### src/rtl/mult_pkg.sv
// Shared definitions for the sequential shift-add multiplier.
package mult_pkg;

  localparam int DEFAULT_WIDTH = 8;

  typedef enum logic [1:0] {
    IDLE = 2'd0,
    CALC = 2'd1,
    DONE = 2'd2
  } state_t;

endpackage

### src/rtl/twos_negate.sv
// Combinational two's-complement negation of a W-bit value.
module twos_negate #(
  parameter int W = 8
) (
  input  logic [W-1:0] din,
  output logic [W-1:0] dout
);

  assign dout = ~din + W'(1);

endmodule

### src/rtl/seq_multiplier.sv
// Multi-cycle shift-add multiplier with start/done handshake and signed/unsigned modes.
// Operands are reduced to magnitudes on load; the sign is reapplied to the final product.
module seq_multiplier
  import mult_pkg::*;
#(
  parameter int WIDTH = DEFAULT_WIDTH
) (
  input  logic               clk,
  input  logic               rst,
  input  logic               start,
  input  logic               sign_mode,
  input  logic [WIDTH-1:0]   in1,
  input  logic [WIDTH-1:0]   in2,
  output logic               busy,
  output logic               done,
  output logic [2*WIDTH-1:0] out
);

  localparam int CNT_W = $clog2(WIDTH + 1);

  state_t             state, state_nxt;
  logic [WIDTH-1:0]   a, b, acc;
  logic [CNT_W-1:0]   counter;
  logic               neg_res;

  logic               load, last;
  logic [WIDTH-1:0]   in1_neg, in2_neg, mag1, mag2;
  logic [WIDTH:0]     sum;
  logic [WIDTH-1:0]   acc_step, b_step;
  logic [2*WIDTH-1:0] prod, prod_neg;

  twos_negate #(.W(WIDTH))   u_neg1 (.din(in1),  .dout(in1_neg));
  twos_negate #(.W(WIDTH))   u_neg2 (.din(in2),  .dout(in2_neg));
  twos_negate #(.W(2*WIDTH)) u_negp (.din(prod), .dout(prod_neg));

  assign mag1 = (sign_mode && in1[WIDTH-1]) ? in1_neg : in1;
  assign mag2 = (sign_mode && in2[WIDTH-1]) ? in2_neg : in2;

  // One iteration: conditional add into the upper half, then shift {carry,acc,b} right.
  assign sum      = b[0] ? ({1'b0, acc} + {1'b0, a}) : {1'b0, acc};
  assign acc_step = sum[WIDTH:1];
  assign b_step   = {sum[0], b[WIDTH-1:1]};
  assign prod     = {acc_step, b_step};

  assign busy = (state == CALC);
  assign done = (state == DONE);

  always_ff @(posedge clk or negedge rst) begin
    if (!rst) state <= IDLE;
    else      state <= state_nxt;
  end

  always_comb begin
    state_nxt = state;
    load      = start && (state == IDLE || state == DONE);
    last      = (state == CALC) && (counter == CNT_W'(1));
    case (state)
      IDLE:    if (start) state_nxt = CALC;
      CALC:    if (last)  state_nxt = DONE;
      DONE:    state_nxt = start ? CALC : IDLE;
      default: state_nxt = IDLE;
    endcase
  end

  // Datapath; out is written only on the final iteration so it holds between completions.
  always_ff @(posedge clk or negedge rst) begin
    if (!rst) begin
      a       <= '0;
      b       <= '0;
      acc     <= '0;
      counter <= '0;
      neg_res <= 1'b0;
      out     <= '0;
    end else if (load) begin
      a       <= mag1;
      b       <= mag2;
      acc     <= '0;
      counter <= CNT_W'(WIDTH);
      neg_res <= sign_mode & (in1[WIDTH-1] ^ in2[WIDTH-1]);
    end else if (state == CALC) begin
      acc     <= acc_step;
      b       <= b_step;
      counter <= counter - CNT_W'(1);
      if (last) out <= neg_res ? prod_neg : prod;
    end
  end

endmodule
### config.mk
export PLATFORM = ihp-sg13g2
export DESIGN_NAME = seq_multiplier
export DESIGN_NICKNAME = d
export VERILOG_FILES = /design/src/rtl/mult_pkg.sv /design/src/rtl/twos_negate.sv /design/src/rtl/seq_multiplier.sv
export SDC_FILE = /design/constraint.sdc
export NUM_CORES = 1
export LEC_CHECK = 0
export BUFFER_PORTS_ARGS = -buffer_cell sg13g2_buf_4
export CORE_MARGIN = 18
export CORE_UTILIZATION = 56
export DETAILED_ROUTE_END_ITERATION = 12
export GPL_ROUTABILITY_DRIVEN = 0
export PLACE_DENSITY = 0.81
export SLEW_MARGIN = 20
export SYNTH_ARGS = -nofsm -noshare
export SYNTH_HDL_FRONTEND = slang
export SYNTH_SLANG_ARGS = --single-unit
### constraint.sdc
create_clock -name clk -period 5.4 [get_ports clk]
set_input_delay 0.54 -clock clk [delete_from_list [all_inputs] [get_ports clk]]
set_output_delay 0.54 -clock clk [all_outputs]
set_load 0.005 [all_outputs]
### ihp-sg13g2_excerpts/config.mk
# Some lines of ihp-sg13g2/config.mk
# A value set with ?= is a default, which the design's own settings replace.
export DONT_USE_CELLS += \
sg13g2_lgcp_1 \
sg13g2_sighold \
sg13g2_slgcp_1 \
sg13g2_dfrbp_2
export IO_PLACER_V ?= Metal2
export IO_PLACER_H ?= Metal3
export MIN_ROUTING_LAYER    ?= Metal2
export MAX_ROUTING_LAYER    ?= Metal5
### ihp-sg13g2_excerpts/tech.lef
# Some lines of ihp-sg13g2/lef/sg13g2_tech.lef
LAYER Metal1
  TYPE ROUTING ;
  DIRECTION HORIZONTAL ;
  PITCH 0.42 ;
  WIDTH 0.16 ;
END Metal1
LAYER Metal2
  TYPE ROUTING ;
  DIRECTION VERTICAL ;
  PITCH 0.48 ;
  WIDTH 0.20 ;
END Metal2
LAYER Metal3
  TYPE ROUTING ;
  DIRECTION HORIZONTAL ;
  PITCH 0.42 ;
  WIDTH 0.20 ;
END Metal3
LAYER Metal4
  TYPE ROUTING ;
  DIRECTION VERTICAL ;
  PITCH 0.48 ;
  WIDTH 0.20 ;
END Metal4
LAYER Metal5
  TYPE ROUTING ;
  DIRECTION HORIZONTAL ;
  PITCH 0.42 ;
  WIDTH 0.20 ;
END Metal5
# Some lines of ihp-sg13g2/lef/sg13g2_stdcell.lef
SITE CoreSite
  CLASS CORE ;
  SIZE 0.48 BY 3.78 ;
END CoreSite
### ihp-sg13g2_excerpts/setRC.tcl
# Some lines of ihp-sg13g2/setRC.tcl
# kohm/um and pF/um, for estimates until the routed wires are extracted.
set_layer_rc -layer Metal2 -resistance 2.53519E-03 -capacitance 1.69121E-04
set_layer_rc -layer Metal3 -resistance 1.54329E-03 -capacitance 1.82832E-04
set_layer_rc -layer Metal4 -resistance 6.31424E-04 -capacitance 1.66454E-04
set_layer_rc -layer Metal5 -resistance 6.84051E-04 -capacitance 8.57431E-05
set_wire_rc -signal -resistance 2.07259E-03 -capacitance 1.73072E-04
set_wire_rc -clock -resistance 2.48603E-03 -capacitance 1.44812E-04
### ihp-sg13g2_excerpts/cells.lib
/* An excerpt, not the whole library; the values are those that the flow read. Cells: for some kinds
   of gate, the type with the most total area after synthesis (run 1). Some cells of the worst setup
   path after layout (run 1) are included. Delay tables are given for some arcs of that path, cut to
   the rows and columns near its slews and loads. Of an arc's conditions, only those that set its
   delay on the path are kept. Other cells, attributes and tables are omitted. */
/* ihp-sg13g2/lib/sg13g2_stdcell_typ_1p20V_25C.lib */
library (sg13g2_stdcell_typ_1p20V_25C) {
  delay_model : table_lookup;
  capacitive_load_unit (1,pf);
  leakage_power_unit : "1pW";
  time_unit : "1ns";
  voltage_unit : "1V";
  nom_temperature : 25;
  nom_voltage : 1.2;
  operating_conditions (sg13g2_stdcell_typ_1p20V_25C) {
    process : 1;
    temperature : 25;
    voltage : 1.2;
  }
  lu_table_template (TIMING_DELAY_7x7ds1) {
    variable_1 : input_net_transition;
    variable_2 : total_output_net_capacitance;
  }
  cell (sg13g2_a221oi_1) {
    area : 14.5152;
    pin (Y) {
      direction : "output";
      function : "!((A1*A2)+(B1*B2)+C1)";
      max_capacitance : 0.3;
      timing () {
        related_pin : "A2";
        timing_sense : negative_unate;
        timing_type : combinational;
        when : "(A1 * !B1 * !B2 * !C1)";
        cell_fall (TIMING_DELAY_7x7ds1) {
          index_1 ("0.0186, 0.0966");
          index_2 ("0.001, 0.0234");
          values ( \
            "0.0552026, 0.155315", \
            "0.0883934, 0.192661" \
          );
        }
      }
    }
    pin (A1) {
      direction : "input";
      capacitance : 0.00296655;
      rise_capacitance : 0.00294125;
      fall_capacitance : 0.00299185;
    }
    pin (A2) {
      direction : "input";
      capacitance : 0.00300247;
      rise_capacitance : 0.00305076;
      fall_capacitance : 0.00295419;
    }
    pin (B1) {
      direction : "input";
      capacitance : 0.00292453;
      rise_capacitance : 0.00291621;
      fall_capacitance : 0.00293285;
    }
    pin (B2) {
      direction : "input";
      capacitance : 0.00302059;
      rise_capacitance : 0.00308525;
      fall_capacitance : 0.00295594;
    }
    pin (C1) {
      direction : "input";
      capacitance : 0.0028559;
      rise_capacitance : 0.00293337;
      fall_capacitance : 0.00277843;
    }
  }
  cell (sg13g2_and4_1) {
    area : 14.5152;
    pin (X) {
      direction : "output";
      function : "(A*B*C*D)";
      max_capacitance : 0.3;
      timing () {
        related_pin : "A";
        timing_sense : positive_unate;
        timing_type : combinational;
        cell_rise (TIMING_DELAY_7x7ds1) {
          index_1 ("0.0966, 0.174, 0.3294");
          index_2 ("0.001, 0.0234, 0.039");
          values ( \
            "0.14386, 0.227413, 0.2729", \
            "0.168425, 0.252895, 0.298685", \
            "0.205512, 0.291996, 0.338017" \
          );
        }
      }
    }
    pin (A) {
      direction : "input";
      capacitance : 0.00236977;
      rise_capacitance : 0.0023564;
      fall_capacitance : 0.00238314;
    }
    pin (B) {
      direction : "input";
      capacitance : 0.00249579;
      rise_capacitance : 0.00253026;
      fall_capacitance : 0.00246131;
    }
    pin (C) {
      direction : "input";
      capacitance : 0.00249119;
      rise_capacitance : 0.00253497;
      fall_capacitance : 0.00244741;
    }
    pin (D) {
      direction : "input";
      capacitance : 0.00249915;
      rise_capacitance : 0.00255237;
      fall_capacitance : 0.00244592;
    }
  }
  cell (sg13g2_dfrbpq_1) {
    area : 48.9888;
    cell_leakage_power : 510.516;
    pin (Q) {
      direction : "output";
      function : "IQ";
      max_capacitance : 0.3;
      timing () {
        related_pin : "CLK";
        timing_sense : non_unate;
        timing_type : rising_edge;
        cell_rise (TIMING_DELAY_7x7ds1) {
          index_1 ("0.0186, 0.0966");
          index_2 ("0.0234, 0.039");
          values ( \
            "0.221556, 0.264872", \
            "0.259702, 0.303134" \
          );
        }
      }
    }
    pin (CLK) {
      direction : "input";
      capacitance : 0.00276968;
      rise_capacitance : 0.00296935;
      fall_capacitance : 0.00253673;
    }
    pin (D) {
      direction : "input";
      capacitance : 0.00141962;
      rise_capacitance : 0.00140953;
      fall_capacitance : 0.00142972;
    }
    pin (RESET_B) {
      direction : "input";
      capacitance : 0.00508666;
      rise_capacitance : 0.00509659;
      fall_capacitance : 0.00507838;
    }
    ff (IQ,IQN) {
      clear : "RESET_B'";
      clocked_on : "CLK";
      next_state : "D";
    }
  }
  cell (sg13g2_mux2_1) {
    area : 18.144;
    pin (X) {
      direction : "output";
      function : "(!S*A0)+(S*A1)";
      max_capacitance : 0.3;
      timing () {
        related_pin : "S";
        timing_sense : negative_unate;
        timing_type : combinational;
        when : "(A0 * !A1)";
        cell_fall (TIMING_DELAY_7x7ds1) {
          index_1 ("0.0186, 0.0966, 0.174");
          index_2 ("0.001, 0.0234");
          values ( \
            "0.138607, 0.204684", \
            "0.171992, 0.237997", \
            "0.193266, 0.259153" \
          );
        }
      }
    }
    pin (A0) {
      direction : "input";
      capacitance : 0.00278055;
      rise_capacitance : 0.00282301;
      fall_capacitance : 0.00273808;
    }
    pin (A1) {
      direction : "input";
      capacitance : 0.00288461;
      rise_capacitance : 0.0029269;
      fall_capacitance : 0.00284232;
    }
    pin (S) {
      direction : "input";
      capacitance : 0.00505031;
      rise_capacitance : 0.00509659;
      fall_capacitance : 0.00500403;
    }
  }
  cell (sg13g2_nand2_1) {
    area : 7.2576;
    cell_leakage_power : 81.2456;
    pin (Y) {
      direction : "output";
      function : "!(A*B)";
      max_capacitance : 0.3;
    }
    pin (A) {
      direction : "input";
      capacitance : 0.00288593;
      rise_capacitance : 0.00292764;
      fall_capacitance : 0.00284422;
    }
    pin (B) {
      direction : "input";
      capacitance : 0.00297812;
      rise_capacitance : 0.00309603;
      fall_capacitance : 0.0028602;
    }
  }
  cell (sg13g2_nor4_2) {
    area : 21.7728;
    pin (Y) {
      direction : "output";
      function : "!(A+B+C+D)";
      max_capacitance : 0.6;
      timing () {
        related_pin : "A";
        timing_sense : negative_unate;
        timing_type : combinational;
        cell_rise (TIMING_DELAY_7x7ds1) {
          index_1 ("0.0966, 0.174, 0.3294");
          index_2 ("0.001, 0.0468");
          values ( \
            "0.13666, 0.41212", \
            "0.153314, 0.431654", \
            "0.175937, 0.465974" \
          );
        }
      }
    }
    pin (A) {
      direction : "input";
      capacitance : 0.00575888;
      rise_capacitance : 0.00569235;
      fall_capacitance : 0.0058254;
    }
    pin (B) {
      direction : "input";
      capacitance : 0.00571716;
      rise_capacitance : 0.00569981;
      fall_capacitance : 0.0057345;
    }
    pin (C) {
      direction : "input";
      capacitance : 0.00567206;
      rise_capacitance : 0.00570015;
      fall_capacitance : 0.00564397;
    }
    pin (D) {
      direction : "input";
      capacitance : 0.00553397;
      rise_capacitance : 0.00571868;
      fall_capacitance : 0.00534926;
    }
  }
  cell (sg13g2_o21ai_1) {
    area : 9.072;
    cell_leakage_power : 126.64;
    pin (Y) {
      direction : "output";
      function : "!((A1+A2)*B1)";
      max_capacitance : 0.3;
      timing () {
        related_pin : "A1";
        timing_sense : negative_unate;
        timing_type : combinational;
        cell_rise (TIMING_DELAY_7x7ds1) {
          index_1 ("0.0186, 0.0966");
          index_2 ("0.001, 0.0234, 0.039");
          values ( \
            "0.0668415, 0.223627, 0.330984", \
            "0.0953483, 0.256032, 0.363672" \
          );
        }
      }
    }
    pin (A1) {
      direction : "input";
      capacitance : 0.00337155;
      rise_capacitance : 0.00346418;
      fall_capacitance : 0.00327892;
    }
    pin (A2) {
      direction : "input";
      capacitance : 0.0033406;
      rise_capacitance : 0.00352754;
      fall_capacitance : 0.00315366;
    }
    pin (B1) {
      direction : "input";
      capacitance : 0.00320963;
      rise_capacitance : 0.00329962;
      fall_capacitance : 0.00311964;
    }
  }
  cell (sg13g2_xnor2_1) {
    area : 14.5152;
    cell_leakage_power : 194.767;
    pin (Y) {
      direction : "output";
      function : "!(A^B)";
      max_capacitance : 0.3;
    }
    pin (A) {
      direction : "input";
      capacitance : 0.00562179;
      rise_capacitance : 0.00565498;
      fall_capacitance : 0.0055886;
    }
    pin (B) {
      direction : "input";
      capacitance : 0.00508831;
      rise_capacitance : 0.00510961;
      fall_capacitance : 0.00506701;
    }
  }
  cell (sg13g2_xor2_1) {
    area : 14.5152;
    pin (X) {
      direction : "output";
      function : "(A^B)";
      max_capacitance : 0.3;
      timing () {
        related_pin : "B";
        timing_sense : positive_unate;
        timing_type : combinational;
        when : "!A";
        cell_rise (TIMING_DELAY_7x7ds1) {
          index_1 ("0.0966, 0.174");
          index_2 ("0.001, 0.0234, 0.039");
          values ( \
            "0.106176, 0.236836, 0.326459", \
            "0.127468, 0.258204, 0.347816" \
          );
        }
      }
    }
    pin (A) {
      direction : "input";
      capacitance : 0.00574527;
      rise_capacitance : 0.00581365;
      fall_capacitance : 0.00567688;
    }
    pin (B) {
      direction : "input";
      capacitance : 0.00513561;
      rise_capacitance : 0.00521677;
      fall_capacitance : 0.00505445;
    }
  }
}
# Use of the excerpt's cells after synthesis (run 1)
# cell count area_um2
set synth_cells_by_type {}
lappend synth_cells_by_type {dfrbpq_1 47 2302.5}
lappend synth_cells_by_type {o21ai_1 56 508.0}
lappend synth_cells_by_type {xnor2_1 26 377.4}
lappend synth_cells_by_type {nand2_1 51 370.1}
lappend synth_cells_by_type {mux2_1 12 217.7}
lappend synth_cells_by_type {xor2_1 15 217.7}
lappend synth_cells_by_type {a221oi_1 3 43.5}
lappend synth_cells_by_type {and4_1 3 43.5}
lappend synth_cells_by_type {nor4_2 1 21.8}
lappend synth_cells_by_type {{other types (25)} 136 1248.2}
lappend synth_cells_by_type {total 350 5350.6}

# Cell delays on the worst setup path of the routed design (run 1)
# With extracted wires. A load is pins plus wire; the timer also models wire resistance, so a delay can differ from the table's value at that load.
dict set report layout_launch {
  path_kind {reg-to-reg}
  launch_clk_at_ns 0.2256
}
# cell arc edge_in_out wire_delay_in_ns input_slew_ns fanout load_pF cell_delay_ns out_arrival_ns
set layout_arcs {}
lappend layout_arcs {dfrbpq_1 CLK->Q rise->rise 0.0000 0.0460 7 0.0244 0.2375 0.4631}
lappend layout_arcs {a22oi_1 A2->Y rise->fall 0.0003 0.1048 2 0.0105 0.1245 0.5878}
lappend layout_arcs {o21ai_1 A1->Y fall->rise 0.0001 0.0938 5 0.0211 0.2385 0.8265}
lappend layout_arcs {a21oi_2 A1->Y rise->fall 0.0002 0.2360 5 0.0260 0.1695 0.9962}
lappend layout_arcs {a21oi_2 A1->Y fall->rise 0.0003 0.1254 3 0.0157 0.1198 1.1162}
lappend layout_arcs {a221oi_1 A2->Y rise->fall 0.0002 0.0906 1 0.0084 0.1201 1.2365}
lappend layout_arcs {nor4_2 A->Y fall->rise 0.0001 0.1144 1 0.0061 0.1712 1.4078}
lappend layout_arcs {xor2_1 B->X rise->rise 0.0000 0.1141 3 0.0171 0.2048 1.6126}
lappend layout_arcs {and4_1 A->X rise->rise 0.0001 0.1663 1 0.0063 0.1858 1.7986}
lappend layout_arcs {mux2_1 S->X rise->fall 0.0000 0.0522 1 0.0027 0.1580 1.9566}
lappend layout_arcs {nand2b_1 A_N->Y fall->fall 0.0000 0.0348 1 0.0017 0.0723 2.0289}
dict set report layout_capture {
  arrival_ns 2.0289
  t_required_ns 5.5147
  setup_slack_ns 3.4858
}

==> flow_summary_export.csv, run 1 <==
group,metric,value,unit
die,design.die.area,17900,sq um
logic_synthesis,yosys.area.top_type,"dfrbpq_1",
sta,hold_viol_final,0,
run_status,outcome,"complete, no violations",
route,wire_per_inst,21.8,um
critical_path,crit_arrival,2.03,ns
logic_synthesis,netlist_instances,350,
route,drc,0,
route,vias_per_cell,6.09,
critical_path,reg2reg_to,"out[15]",
clock_tree,clk_latency,0.23,ns
sta,fin_crit,1.91,ns
hold_path,min_path_type,"flop to flop",
logic_synthesis,synth_area_leaders,"dfrbpq_1 43%, o21ai_1 9.5%, xnor2_1 7.1%",
critical_path,worst-endpoint-required,5.51,ns
clock_tree,clock_path_buffers,2,
logic_synthesis,ys_seq_area_share,43.0,%
route,firstDrtPassIters,4,
die,core,9210,sq um
hold_path,hold_end,"out[7]",
layout,antenna_cells,0,
hold_path,hold_depth,2,
clock_tree,cts_made_buffers,9,
clock_tree,tritoncts,"built",
layout,nNetsFinal,424,
sta,fmax,0.522,GHz
sta,fin_skew,0.00541,ns
sta,slew_headroom,88.9,%
clock_tree,htreeDepth,3,
sta,worst_pin_slew,0.279,ns
die,placementRows,25,
logic_synthesis,synth_cell_types,34,
placed_design,place_area,5860,sq um
critical_path,reg2reg_depth,10,
power,peakVddDrop,2.03,mV
critical_path,worst_setup_path_start_kind,"flop",
route,vias,2454,
sta,rsz0062_at_grt,"no",
placed_design,hpwl,7020,um
critical_path,critical_path_class,"flop to flop",
die,dieHeight,134,um
layout,drive_gt1_share,13.2,%
global_routing,overflow,0,
logic_synthesis,synthesis.area,5350,sq um
clock_tree,cts_resized,0,
hold_path,min_from,"out[7]",
logic_synthesis,synth_seq_cells,47,
global_routing,gr-usage-all-layers,7.03,%
power,p_leak,235,nW
global_routing,antenna_found_initial,0,
clock_tree,cts_setup_buffers,0,
flow_run,maxCapViolCount,0,
sta,tns,0,ns
layout,syn_to_final_growth,12.1,%
sta,drv_slew,0,
critical_path,rrSetupSlack,3.49,ns
placed_design,portBuffers,37,
logic_synthesis,yosysTopAreaCellShare,43.0,%
critical_path,startpoint,"acc[1]",
die,nWellTaps,0,
logic_synthesis,avgSynthCellArea,15.3,sq um
critical_path,critical_path.reg2reg.startpoint,"acc[1]",
global_routing,grt_max_degree,9,
die,die_w,134,um
die,start_util,58.1,%
global_routing,grt_pass1_vias,2509,
sta,drv_fanout,0,
route,drt_iter0_markers,169,
critical_path,crit_fanout,7,
power,power_density,266,nW/um^2
logic_synthesis,syn_nets,370,
logic_synthesis,synth_warnings,1,
route,wirelength,8800,um
clock_tree,root_buffer,"buf_4",
layout,stdcell_area,6000,sq um
clock_tree,clk_pin_slew,0.05,ns
sta,setup_viol,0,
sta,timing.final.crit_share,35.4,%
critical_path,cp-end-kind,"flop",
clock_tree,cts_hold_buf,0,
global_routing,grt_pass1_wl,14300,um
die,pin_count,38,
route,postRouteAntennaNets,0,
clock_tree,cts.sinks,47,
## critical path, cell delays in order, from the launching register on
cell,delay (ns)
dfrbpq_1,0.24
a22oi_1,0.12
o21ai_1,0.24
a21oi_2,0.17
a21oi_2,0.12
a221oi_1,0.12
nor4_2,0.17
xor2_1,0.20
and4_1,0.19
mux2_1,0.16
nand2b_1,0.07
## state kept, by name, summed over array words and instances, names as in the netlist
register	count
neg_res	1
b	8
state	2
acc	8
out	16
counter	4
a	8
## per-layer routing
layer / track usage [%] / wire (um) / part of all wire, %
Metal5: 0 / 4 / 0.045
Metal4: 0.0794 / 321 / 3.6
Metal3: 11.8 / 4120 / 47
Metal2: 16.9 / 4350 / 49
## cell usage in the layout, fill, tap and decap left out
| master | count |
|---|---|
| or2_1 | 3 |
| nor3_1 | 5 |
| mux2_1 | 12 |
| nor4_2 | 1 |
| xor2_1 | 15 |
| nand4_1 | 3 |
| and3_1 | 3 |
| buf_4 | 46 |
| and4_1 | 3 |
| a22oi_1 | 3 |
| or3_1 | 1 |
| or2_2 | 2 |
| nor4_1 | 4 |
| buf_1 | 25 |
| and2_1 | 10 |
| nand3b_1 | 1 |
| a21o_1 | 3 |
| nor2_1 | 23 |
| nor2b_1 | 6 |
| nand2b_1 | 8 |
| nand3_1 | 6 |
| nand2_1 | 51 |
| a221oi_1 | 3 |
| a21oi_1 | 16 |
| o21ai_1 | 56 |
| xnor2_1 | 26 |
| or3_2 | 1 |
| mux2_2 | 1 |
| dfrbpq_1 | 47 |
| inv_1 | 17 |
| a21oi_2 | 2 |
## layout make-up
type	count	area (sq um)
clock buffers	9	131
clock inverters	1	5.44
fillers	471	3210
inverters	16	87.1
multi-input cells	268	2750
flip-flops and latches	47	2300
repair buffers	62	719
## stage by stage
| stage | power (mW) | hold slack, ns | setup slack, ns | cells | utilization (%) |
|---|---|---|---|---|---|
| after detailed placement | 1.47 | 0.280 | 3.51 | 393 | 63.6 |
| after floorplan | 1.27 | 0.270 | 3.69 | 350 | - |
| after global routing | 1.71 | 0.308 | 3.32 | 403 | 65.1 |
| final | 1.60 | 0.289 | 3.49 | 403 | 65.1 |
| after global placement | 1.45 | 0.276 | 3.59 | 393 | 63.6 |
| after CTS | 1.60 | 0.293 | 3.51 | 403 | 65.1 |
## worst max path at each step
stage	endpoint	slack [ns]	depth (start not counted)
floorplan	out[15]	3.69	11
global placement	out[15]	3.59	10
detailed placement	out[15]	3.51	10
CTS	out[15]	3.51	10
global route	out[15]	3.32	10
finish	out[15]	3.49	10
## cell usage after synthesis (all sizes together)
cell         number
dfrbpq           47
dlygate4sd1       1
a221oi            3
buf              18
nor2b             6
nand2            51
nand3b            1
inv              16
nand2b            8
and2             10
and3              3
nor4              5
nand3             6
or3               2
nor3              5
or2               5
xor2             15
mux2             13
and4              3
a21oi            18
nor2             23
a21o              3
nand4             3
a22oi             3
o21ai            56
xnor2            26
## cells by family (layout without fill, tap and decap cells)
logic type             Yosys count  count (layout)  synth area share (%)
multiplexers                    13              13                  4.44
AO/OA/AOI/OAI                   83              83                  14.9
flip-flops                      47              47                  43.0
AND/OR/NAND/NOR                131             131                  21.0
XOR/XNOR                        41              41                  11.1
buffers and inverters           35              88                  5.53
## where the power goes
part           internal [mW]  switching, mW
registers              0.696         0.0928
logic                  0.327          0.348
clock network         0.0617         0.0692
total                   1.09          0.510
(Power assumes the default switching activity.)
==> inputs of run 2 (changes only) <==
--- a/config.mk
+++ b/config.mk
@@ -7,7 +7,7 @@
 export LEC_CHECK = 0
 export BUFFER_PORTS_ARGS = -buffer_cell sg13g2_buf_4
 export CORE_MARGIN = 18
-export CORE_UTILIZATION = 56
+export CORE_UTILIZATION = 53
 export DETAILED_ROUTE_END_ITERATION = 12
 export GPL_ROUTABILITY_DRIVEN = 0
 export PLACE_DENSITY = 0.81
==> constraint.sdc (replaced) <==
create_clock -name clk -period 1.75 [get_ports clk]
set_input_delay 0.175 -clock clk [delete_from_list [all_inputs] [get_ports clk]]
set_output_delay 0.175 -clock clk [all_outputs]
set_load 0.005 [all_outputs]
==> flow_summary_export.csv, run 2 (same netlist as run 1, synthesis figures left out) <==
group,metric,value,unit
die,nWellTaps,0,
critical_path,crit_fanout,5,
route,postRouteAntennaNets,0,
layout,nNetsFinal,460,
global_routing,gr-usage-all-layers,7.25,%
sta,worst_pin_slew,0.264,ns
die,dieHeight,136,um
critical_path,worst-endpoint-required,1.86,ns
sta,fmax,0.585,GHz
power,clkPwrFrac,7.9,%
critical_path,critPathSlowestCell,"dfrbpq_2",
clock_tree,cts.sinks,47,
clock_tree,clk_pin_slew,0.05,ns
global_routing,grt_pass1_vias,2635,
global_routing,overflow,0,
critical_path,cp_cell_sequence,"a22oi_1 > o21ai_1 > buf_2 > a21oi_2 > o21ai_1 > buf_1 > o21ai_1 > nand3_1 > xor2_1 > and4_1 > mux2_1 > nand2b_1",
critical_path,worst_setup_path_start_kind,"flop",
layout,largest_register,"out",
sta,slew_headroom,89.5,%
die,start_util,54.5,%
die,core,9810,sq um
power,p_int,3.50,mW
die,pin_count,38,
clock_tree,root_buffer,"buf_4",
placed_design,hpwl,7570,um
critical_path,path_delay_family,"compound AO/OA/AOI/OAI gates",
global_routing,antenna_found_initial,0,
critical_path,critical_path_class,"flop to flop",
flow_run,maxCapViolCount,0,
critical_path,cpPeakStageDelay,0.20,ns
route,drt_iter0_markers,149,
die,die_w,136,um
clock_tree,htreeDepth,3,
route,drc,0,
power,p_comb_share,45.3,%
clock_tree,clock_path_buffers,2,
power,p_sw,1.66,mW
route,vias_per_cell,5.79,
placed_design,portBuffers,37,
critical_path,critPathBufInv,2,
hold_path,min_path_type,"input port to flop",
clock_tree,tritoncts,"built",
route,wire_per_inst,21.4,um
clock_tree,cts_made_buffers,9,
power,p_total,5.17,mW
critical_path,crit_arrival,1.82,ns
layout,largest_register_ffs,16,
sta,hold_viol_final,0,
sta,setup_viol,0,
sta,timing.final.crit_share,97.7,%
critical_path,cpMostUsedCell,"o21ai_1",
sta,fin_skew,0.00571,ns
route,vias,2544,
clock_tree,clk_latency,0.23,ns
run_status,outcome,"complete, no violations",
sta,drv_fanout,0,
sta,rsz0062_at_grt,"yes",
die,design.die.area,18600,sq um
die,placementRows,26,
sta,tns,0,ns
layout,layout_common_cells,"59 x buf_1, 56 x o21ai_1, 51 x nand2_1, 46 x buf_4, 43 x dfrbpq_1",
route,firstDrtPassIters,4,
layout,mostFrequentLayoutCell,"buf_1",
sta,drv_slew,0,
global_routing,grt_pass1_wl,15400,um
layout,syn_to_final_growth,17.7,%
layout,antenna_cells,0,
power,power_density,821,nW/um^2
route,wirelength,9410,um
layout,drive_gt1_share,13.9,%
power,p_leak,256,nW
sta,fin_crit,1.71,ns
power,seqPwrFrac,46.9,%
global_routing,grt_max_degree,9,
critical_path,cp-end-kind,"flop",
power,peakVddDrop,6.63,mV
power,p_sw_share,32.2,%
[run 2: cell types whose count changed in the layout (fill, tap and decap cells not counted), sizes merged]
cell | before | now
buf | 71 | 107
[run 2: metrics by stage]
stage / instances / utilization (%) / area, sq um / hold WS (ns) / setup WS [ns]
CTS: 431 / 63.3 / 6210 / 0.120 / 0.0148
global route: 439 / 64.2 / 6300 / 0.125 / -0.112
finish: 439 / 64.2 / 6300 / 0.126 / 0.0408
global placement: 420 / 61.7 / 6060 / 0.274 / 0.0385
floorplan: 350 / - / 5350 / 0.270 / 0.0406
detailed placement: 420 / 61.7 / 6060 / 0.280 / -0.0364
[run 2: path summary, 6_finish.rpt]
path                            endpoint     from  cells after the start  slack (ns)
worst max-delay path             out[15]     a[0]                     12        0.04
worst min-delay path                a[7]   in1[7]                      3        0.13
worst max register to register   out[15]     a[0]                     12        0.04
worst min register to register   out[13]  out[13]                      2        0.29
max in group asynchronous           a[4]      rst                      3        1.12
min in group asynchronous         out[5]      rst                      2        0.33
[run 2: routing by layer]
metal,vias to the layer above,wire (um),track usage [%]
Metal5,-,0,0
Metal4,0,168,0
Metal3,39,4200,11.5
Metal2,1108,5050,18.2
Metal1,1397,-,-
[run 2: power groups by stage]
stage | sequential (mW) | clock, mW | combinational, mW
3_3_place_gp | 2.42 | 0 | 2.18
6_report | 2.42 | 0.406 | 2.34
2_1_floorplan | 2.35 | 0 | 1.58
4_1_cts | 2.42 | 0.414 | 2.28
5_1_grt | 2.47 | 0.454 | 2.63
3_5_place_dp | 2.44 | 0 | 2.24
[run 2: layout make-up]
| class | count | area (sq um) |
|---|---|---|
| Inverter | 16 | 87.1 |
| Multi-Input combinational cell | 268 | 2770 |
| Sequential cell | 47 | 2310 |
| Fill cell | 510 | 3520 |
| Clock inverter | 1 | 5.44 |
| Timing Repair Buffer | 98 | 998 |
| Clock buffer | 9 | 131 |
[run 2: what timing repair did]
| action | in CTS | in global routing |
|---|---|---|
| resized for setup | 2 | 4 |
| endpoints found under the setup margin | 2 | 4 |
| setup buffers | 1 | 8 |
| hold buffers | 0 | 0 |
| pin swaps | 1 | 8 |
[run 2: worst min-delay path: stages]
cell and delay (ns):
buf_4 0.06, nand2_1 0.03, o21ai_1 0.05
==> inputs of run 3 (changes only) <==
--- a/config.mk
+++ b/config.mk
@@ -7,11 +7,13 @@
 export LEC_CHECK = 0
 export BUFFER_PORTS_ARGS = -buffer_cell sg13g2_buf_4
 export CORE_MARGIN = 18
-export CORE_UTILIZATION = 53
+export CORE_UTILIZATION = 54
+export CTS_CLUSTER_DIAMETER = 100
 export DETAILED_ROUTE_END_ITERATION = 12
 export GPL_ROUTABILITY_DRIVEN = 0
 export PLACE_DENSITY = 0.81
 export SLEW_MARGIN = 20
 export SYNTH_ARGS = -nofsm -noshare
 export SYNTH_HDL_FRONTEND = slang
+export SYNTH_HIERARCHICAL = 1
 export SYNTH_SLANG_ARGS = --single-unit
==> constraint.sdc (replaced) <==
create_clock -name clk -period 1.75 [get_ports clk]
set_input_delay 0 -clock clk [delete_from_list [all_inputs] [get_ports clk]]
set_output_delay 0 -clock clk [all_outputs]
set_load 0.005 [all_outputs]
==> flow_summary_export.csv, run 3 <==
group,metric,value,unit
run_status,outcome,"finished, violations left",
run_status,failed_checks,"negative setup slack",
logic_synthesis,synth_area_leaders,"dfrbpq_1 38%, mux2_1 6.2%, o21ai_1 6.2%",
hold_path,hold_depth,4,
power,peakVddDrop,9.59,mV
flow_run,maxCapViolCount,0,
global_routing,grt_max_degree,9,
placed_design,portBuffers,37,
critical_path,cp_cell_sequence,"nand3_1 > buf_1 > a221oi_1 > o21ai_1 > mux2_1 > xnor2_1 > or4_1 > buf_1 > nor3_2 > xnor2_1 > o21ai_1 > a22oi_1",
layout,final_util,65.9,%
sta,setup_viol,5,
layout,nNetsFinal,527,
sta,drv_fanout,0,
power,clkPwrFrac,7.5,%
global_routing,grt_pass1_wl,18000,um
layout,stdcell_area,7140,sq um
critical_path,worst-endpoint-required,1.86,ns
placed_design,place_area,6770,sq um
clock_tree,tritoncts,"built",
power,power_density,774,nW/um^2
clock_tree,htreeDepth,3,
logic_synthesis,synth_cell_types,36,
route,vias,3084,
logic_synthesis,yosysMostFrequentCell,"dfrbpq_1",
clock_tree,cts_made_buffers,9,
logic_synthesis,ys_seq_area_share,37.6,%
die,pin_count,38,
power,p_leak,272,nW
power,seqPwrFrac,44.3,%
power,p_comb_share,48.2,%
sta,worst_pin_slew,0.281,ns
logic_synthesis,yosysTopAreaCellShare,37.6,%
critical_path,cpPeakStageDelay,0.21,ns
die,design.die.area,20300,sq um
layout,largest_register_ffs,16,
route,wl_metal2,5800,um
global_routing,gr-usage-all-layers,7.75,%
logic_synthesis,syn_nets,423,
logic_synthesis,synth_seq_cells,47,
layout,largest_register,"out",
logic_synthesis,synth_top_cells_by_count,"47 x dfrbpq_1, 43 x nand2_1, 42 x o21ai_1, 32 x a21oi_1, 25 x xnor2_1",
sta,drv_slew,0,
global_routing,antenna_found_initial,0,
logic_synthesis,synth-main-ff-cell,"dfrbpq_1",
clock_tree,cts.sinks,47,
critical_path,worst_setup_path_start_kind,"flop",
die,die_w,143,um
logic_synthesis,netlist_instances,403,
critical_path,critPathSlowestCell,"or4_1",
sta,hold_viol_final,0,
layout,layout_common_cells,"63 x buf_1, 47 x buf_4, 42 x o21ai_1, 41 x nand2_1, 41 x dfrbpq_1",
route,wl_metal4,341,um
clock_tree,root_buffer,"buf_4",
clock_tree,clk_pin_slew,0.05,ns
die,start_util,56.6,%
layout,drive_gt1_share,17.0,%
die,placementRows,27,
route,postRouteAntennaNets,0,
route,dr_wl_metal3,4810,um
critical_path,critical_path.reg2reg.startpoint,"a[0]",
power,p_int,3.62,mW
critical_path,crit_arrival,1.96,ns
hold_path,min_path_type,"input port to flop",
sta,rsz0062_at_grt,"yes",
critical_path,reg2reg_to,"out[14]",
placed_design,dp_slack,-0.0800,ns
route,firstDrtPassIters,5,
placed_design,dp.cells,476,
logic_synthesis,synth_warnings,6,
sta,fin_ws,-0.0922,ns
global_routing,grt_pass1_vias,3011,
sta,slew_headroom,88.8,%
layout,mostFrequentLayoutCell,"buf_1",
hold_path,min_from,"sign_mode",
power,p_sw_share,34.5,%
sta,fmax,0.543,GHz
route,vias_per_cell,6.09,
logic_synthesis,yosys.area.top_type,"dfrbpq_1",
logic_synthesis,avgSynthCellArea,15.2,sq um
critical_path,critical_path_class,"flop to flop",
placed_design,hpwl,8590,um
layout,syn_to_final_growth,16.5,%
layout,antenna_cells,0,
critical_path,rrSetupSlack,-0.09,ns
power,p_sw,1.91,mW
critical_path,crit_fanout,3,
die,nWellTaps,0,
critical_path,reg2reg_depth,12,
layout,instances_no_fill,506,
route,drc,0,
route,wirelength,11000,um
sta,fin_crit,1.84,ns
logic_synthesis,synthesis.area,6130,sq um
clock_tree,clk_latency,0.24,ns
clock_tree,clock_path_buffers,2,
global_routing,overflow,0,
sta,fin_skew,0.00931,ns
die,core,10800,sq um
sta,timing.final.crit_share,105,%
hold_path,hold_end,"neg_res",
critical_path,cp-end-kind,"flop",
route,wire_per_inst,21.7,um
route,drt_iter0_markers,234,
die,dieHeight,143,um
run 3: kinds of logic (layout without fill, tap and decap cells):
family	after synthesis	count (layout)	share of synthesized area, %
compound gates	95	95	15.3
xor+xnor	38	38	9.00
buf+inv	44	147	7.49
flops	47	47	37.6
mux	23	23	6.87
simple gates	156	156	23.8
run 3: what timing repair did:
action / in CTS / in global routing
hold endpoints to repair: 5 / 0
pin swaps: 8 / 14
setup endpoints to repair: 3 / 7
setup buffers: 13 / 4
resized for setup: 9 / 9
hold buffers: 4 / 0
run 3: layer usage:
layer | track usage [%] | up-vias | part of all wire, %
Metal1 | - | 1637 | -
Metal2 | 19.7 | 1373 | 53
Metal3 | 12.1 | 72 | 44
Metal4 | 0.0692 | 2 | 3.1
Metal5 | 0 | - | 0.25
run 3: cell type report:
cell class              count  area (sq um)
clock inverters             1          5.44
fillers                   553          3690
inverters                  20           116
flip-flops and latches     47          2310
multi-input cells         312          3390
clock buffers               9           131
repair buffers            117          1180
run 3: through the flow:
step	total power [mW]	hold slack [ns]	setup TNS (ns)
after global placement	4.81	0.195	0
after global routing	5.92	0.0289	-0.884
after detailed placement	4.89	0.198	-0.170
final	5.52	0.0369	-0.282
after floorplan	4.17	0.0970	0
after CTS	5.43	0.0231	0
run 3: critical path, delay by kind of cell, from the launching register on:
family / cells / cell delay (ns)
simple gates: 3 / 0.47
compound gates: 4 / 0.46
xor+xnor: 2 / 0.22
buf+inv: 2 / 0.21
flops: 1 / 0.20
mux: 1 / 0.15
run 3: worst max-delay path by stage:
| stage | start | cells past startpoint | endpoint | slack, ns |
|---|---|---|---|---|
| 5_1_grt | a[0] | 12 | out[15] | -0.22 |
| 3_3_place_gp | a[0] | 11 | out[15] | 0.01 |
| 4_1_cts | acc[1] | 11 | out[15] | 0.0006 |
| 6_report | a[0] | 12 | out[14] | -0.09 |
| 2_1_floorplan | acc[0] | 11 | out[15] | 0.01 |
| 3_5_place_dp | acc[2] | 12 | out[12] | -0.08 |
run 3: power by group through the flow:
| stage | Clock [mW] | Sequential [mW] | Combinational, mW |
|---|---|---|---|
| floorplan | 0 | 2.36 | 1.81 |
| global placement | 0 | 2.43 | 2.39 |
| detailed placement | 0 | 2.44 | 2.45 |
| CTS | 0.426 | 2.43 | 2.57 |
| global route | 0.465 | 2.50 | 2.96 |
| finish | 0.414 | 2.45 | 2.66 |
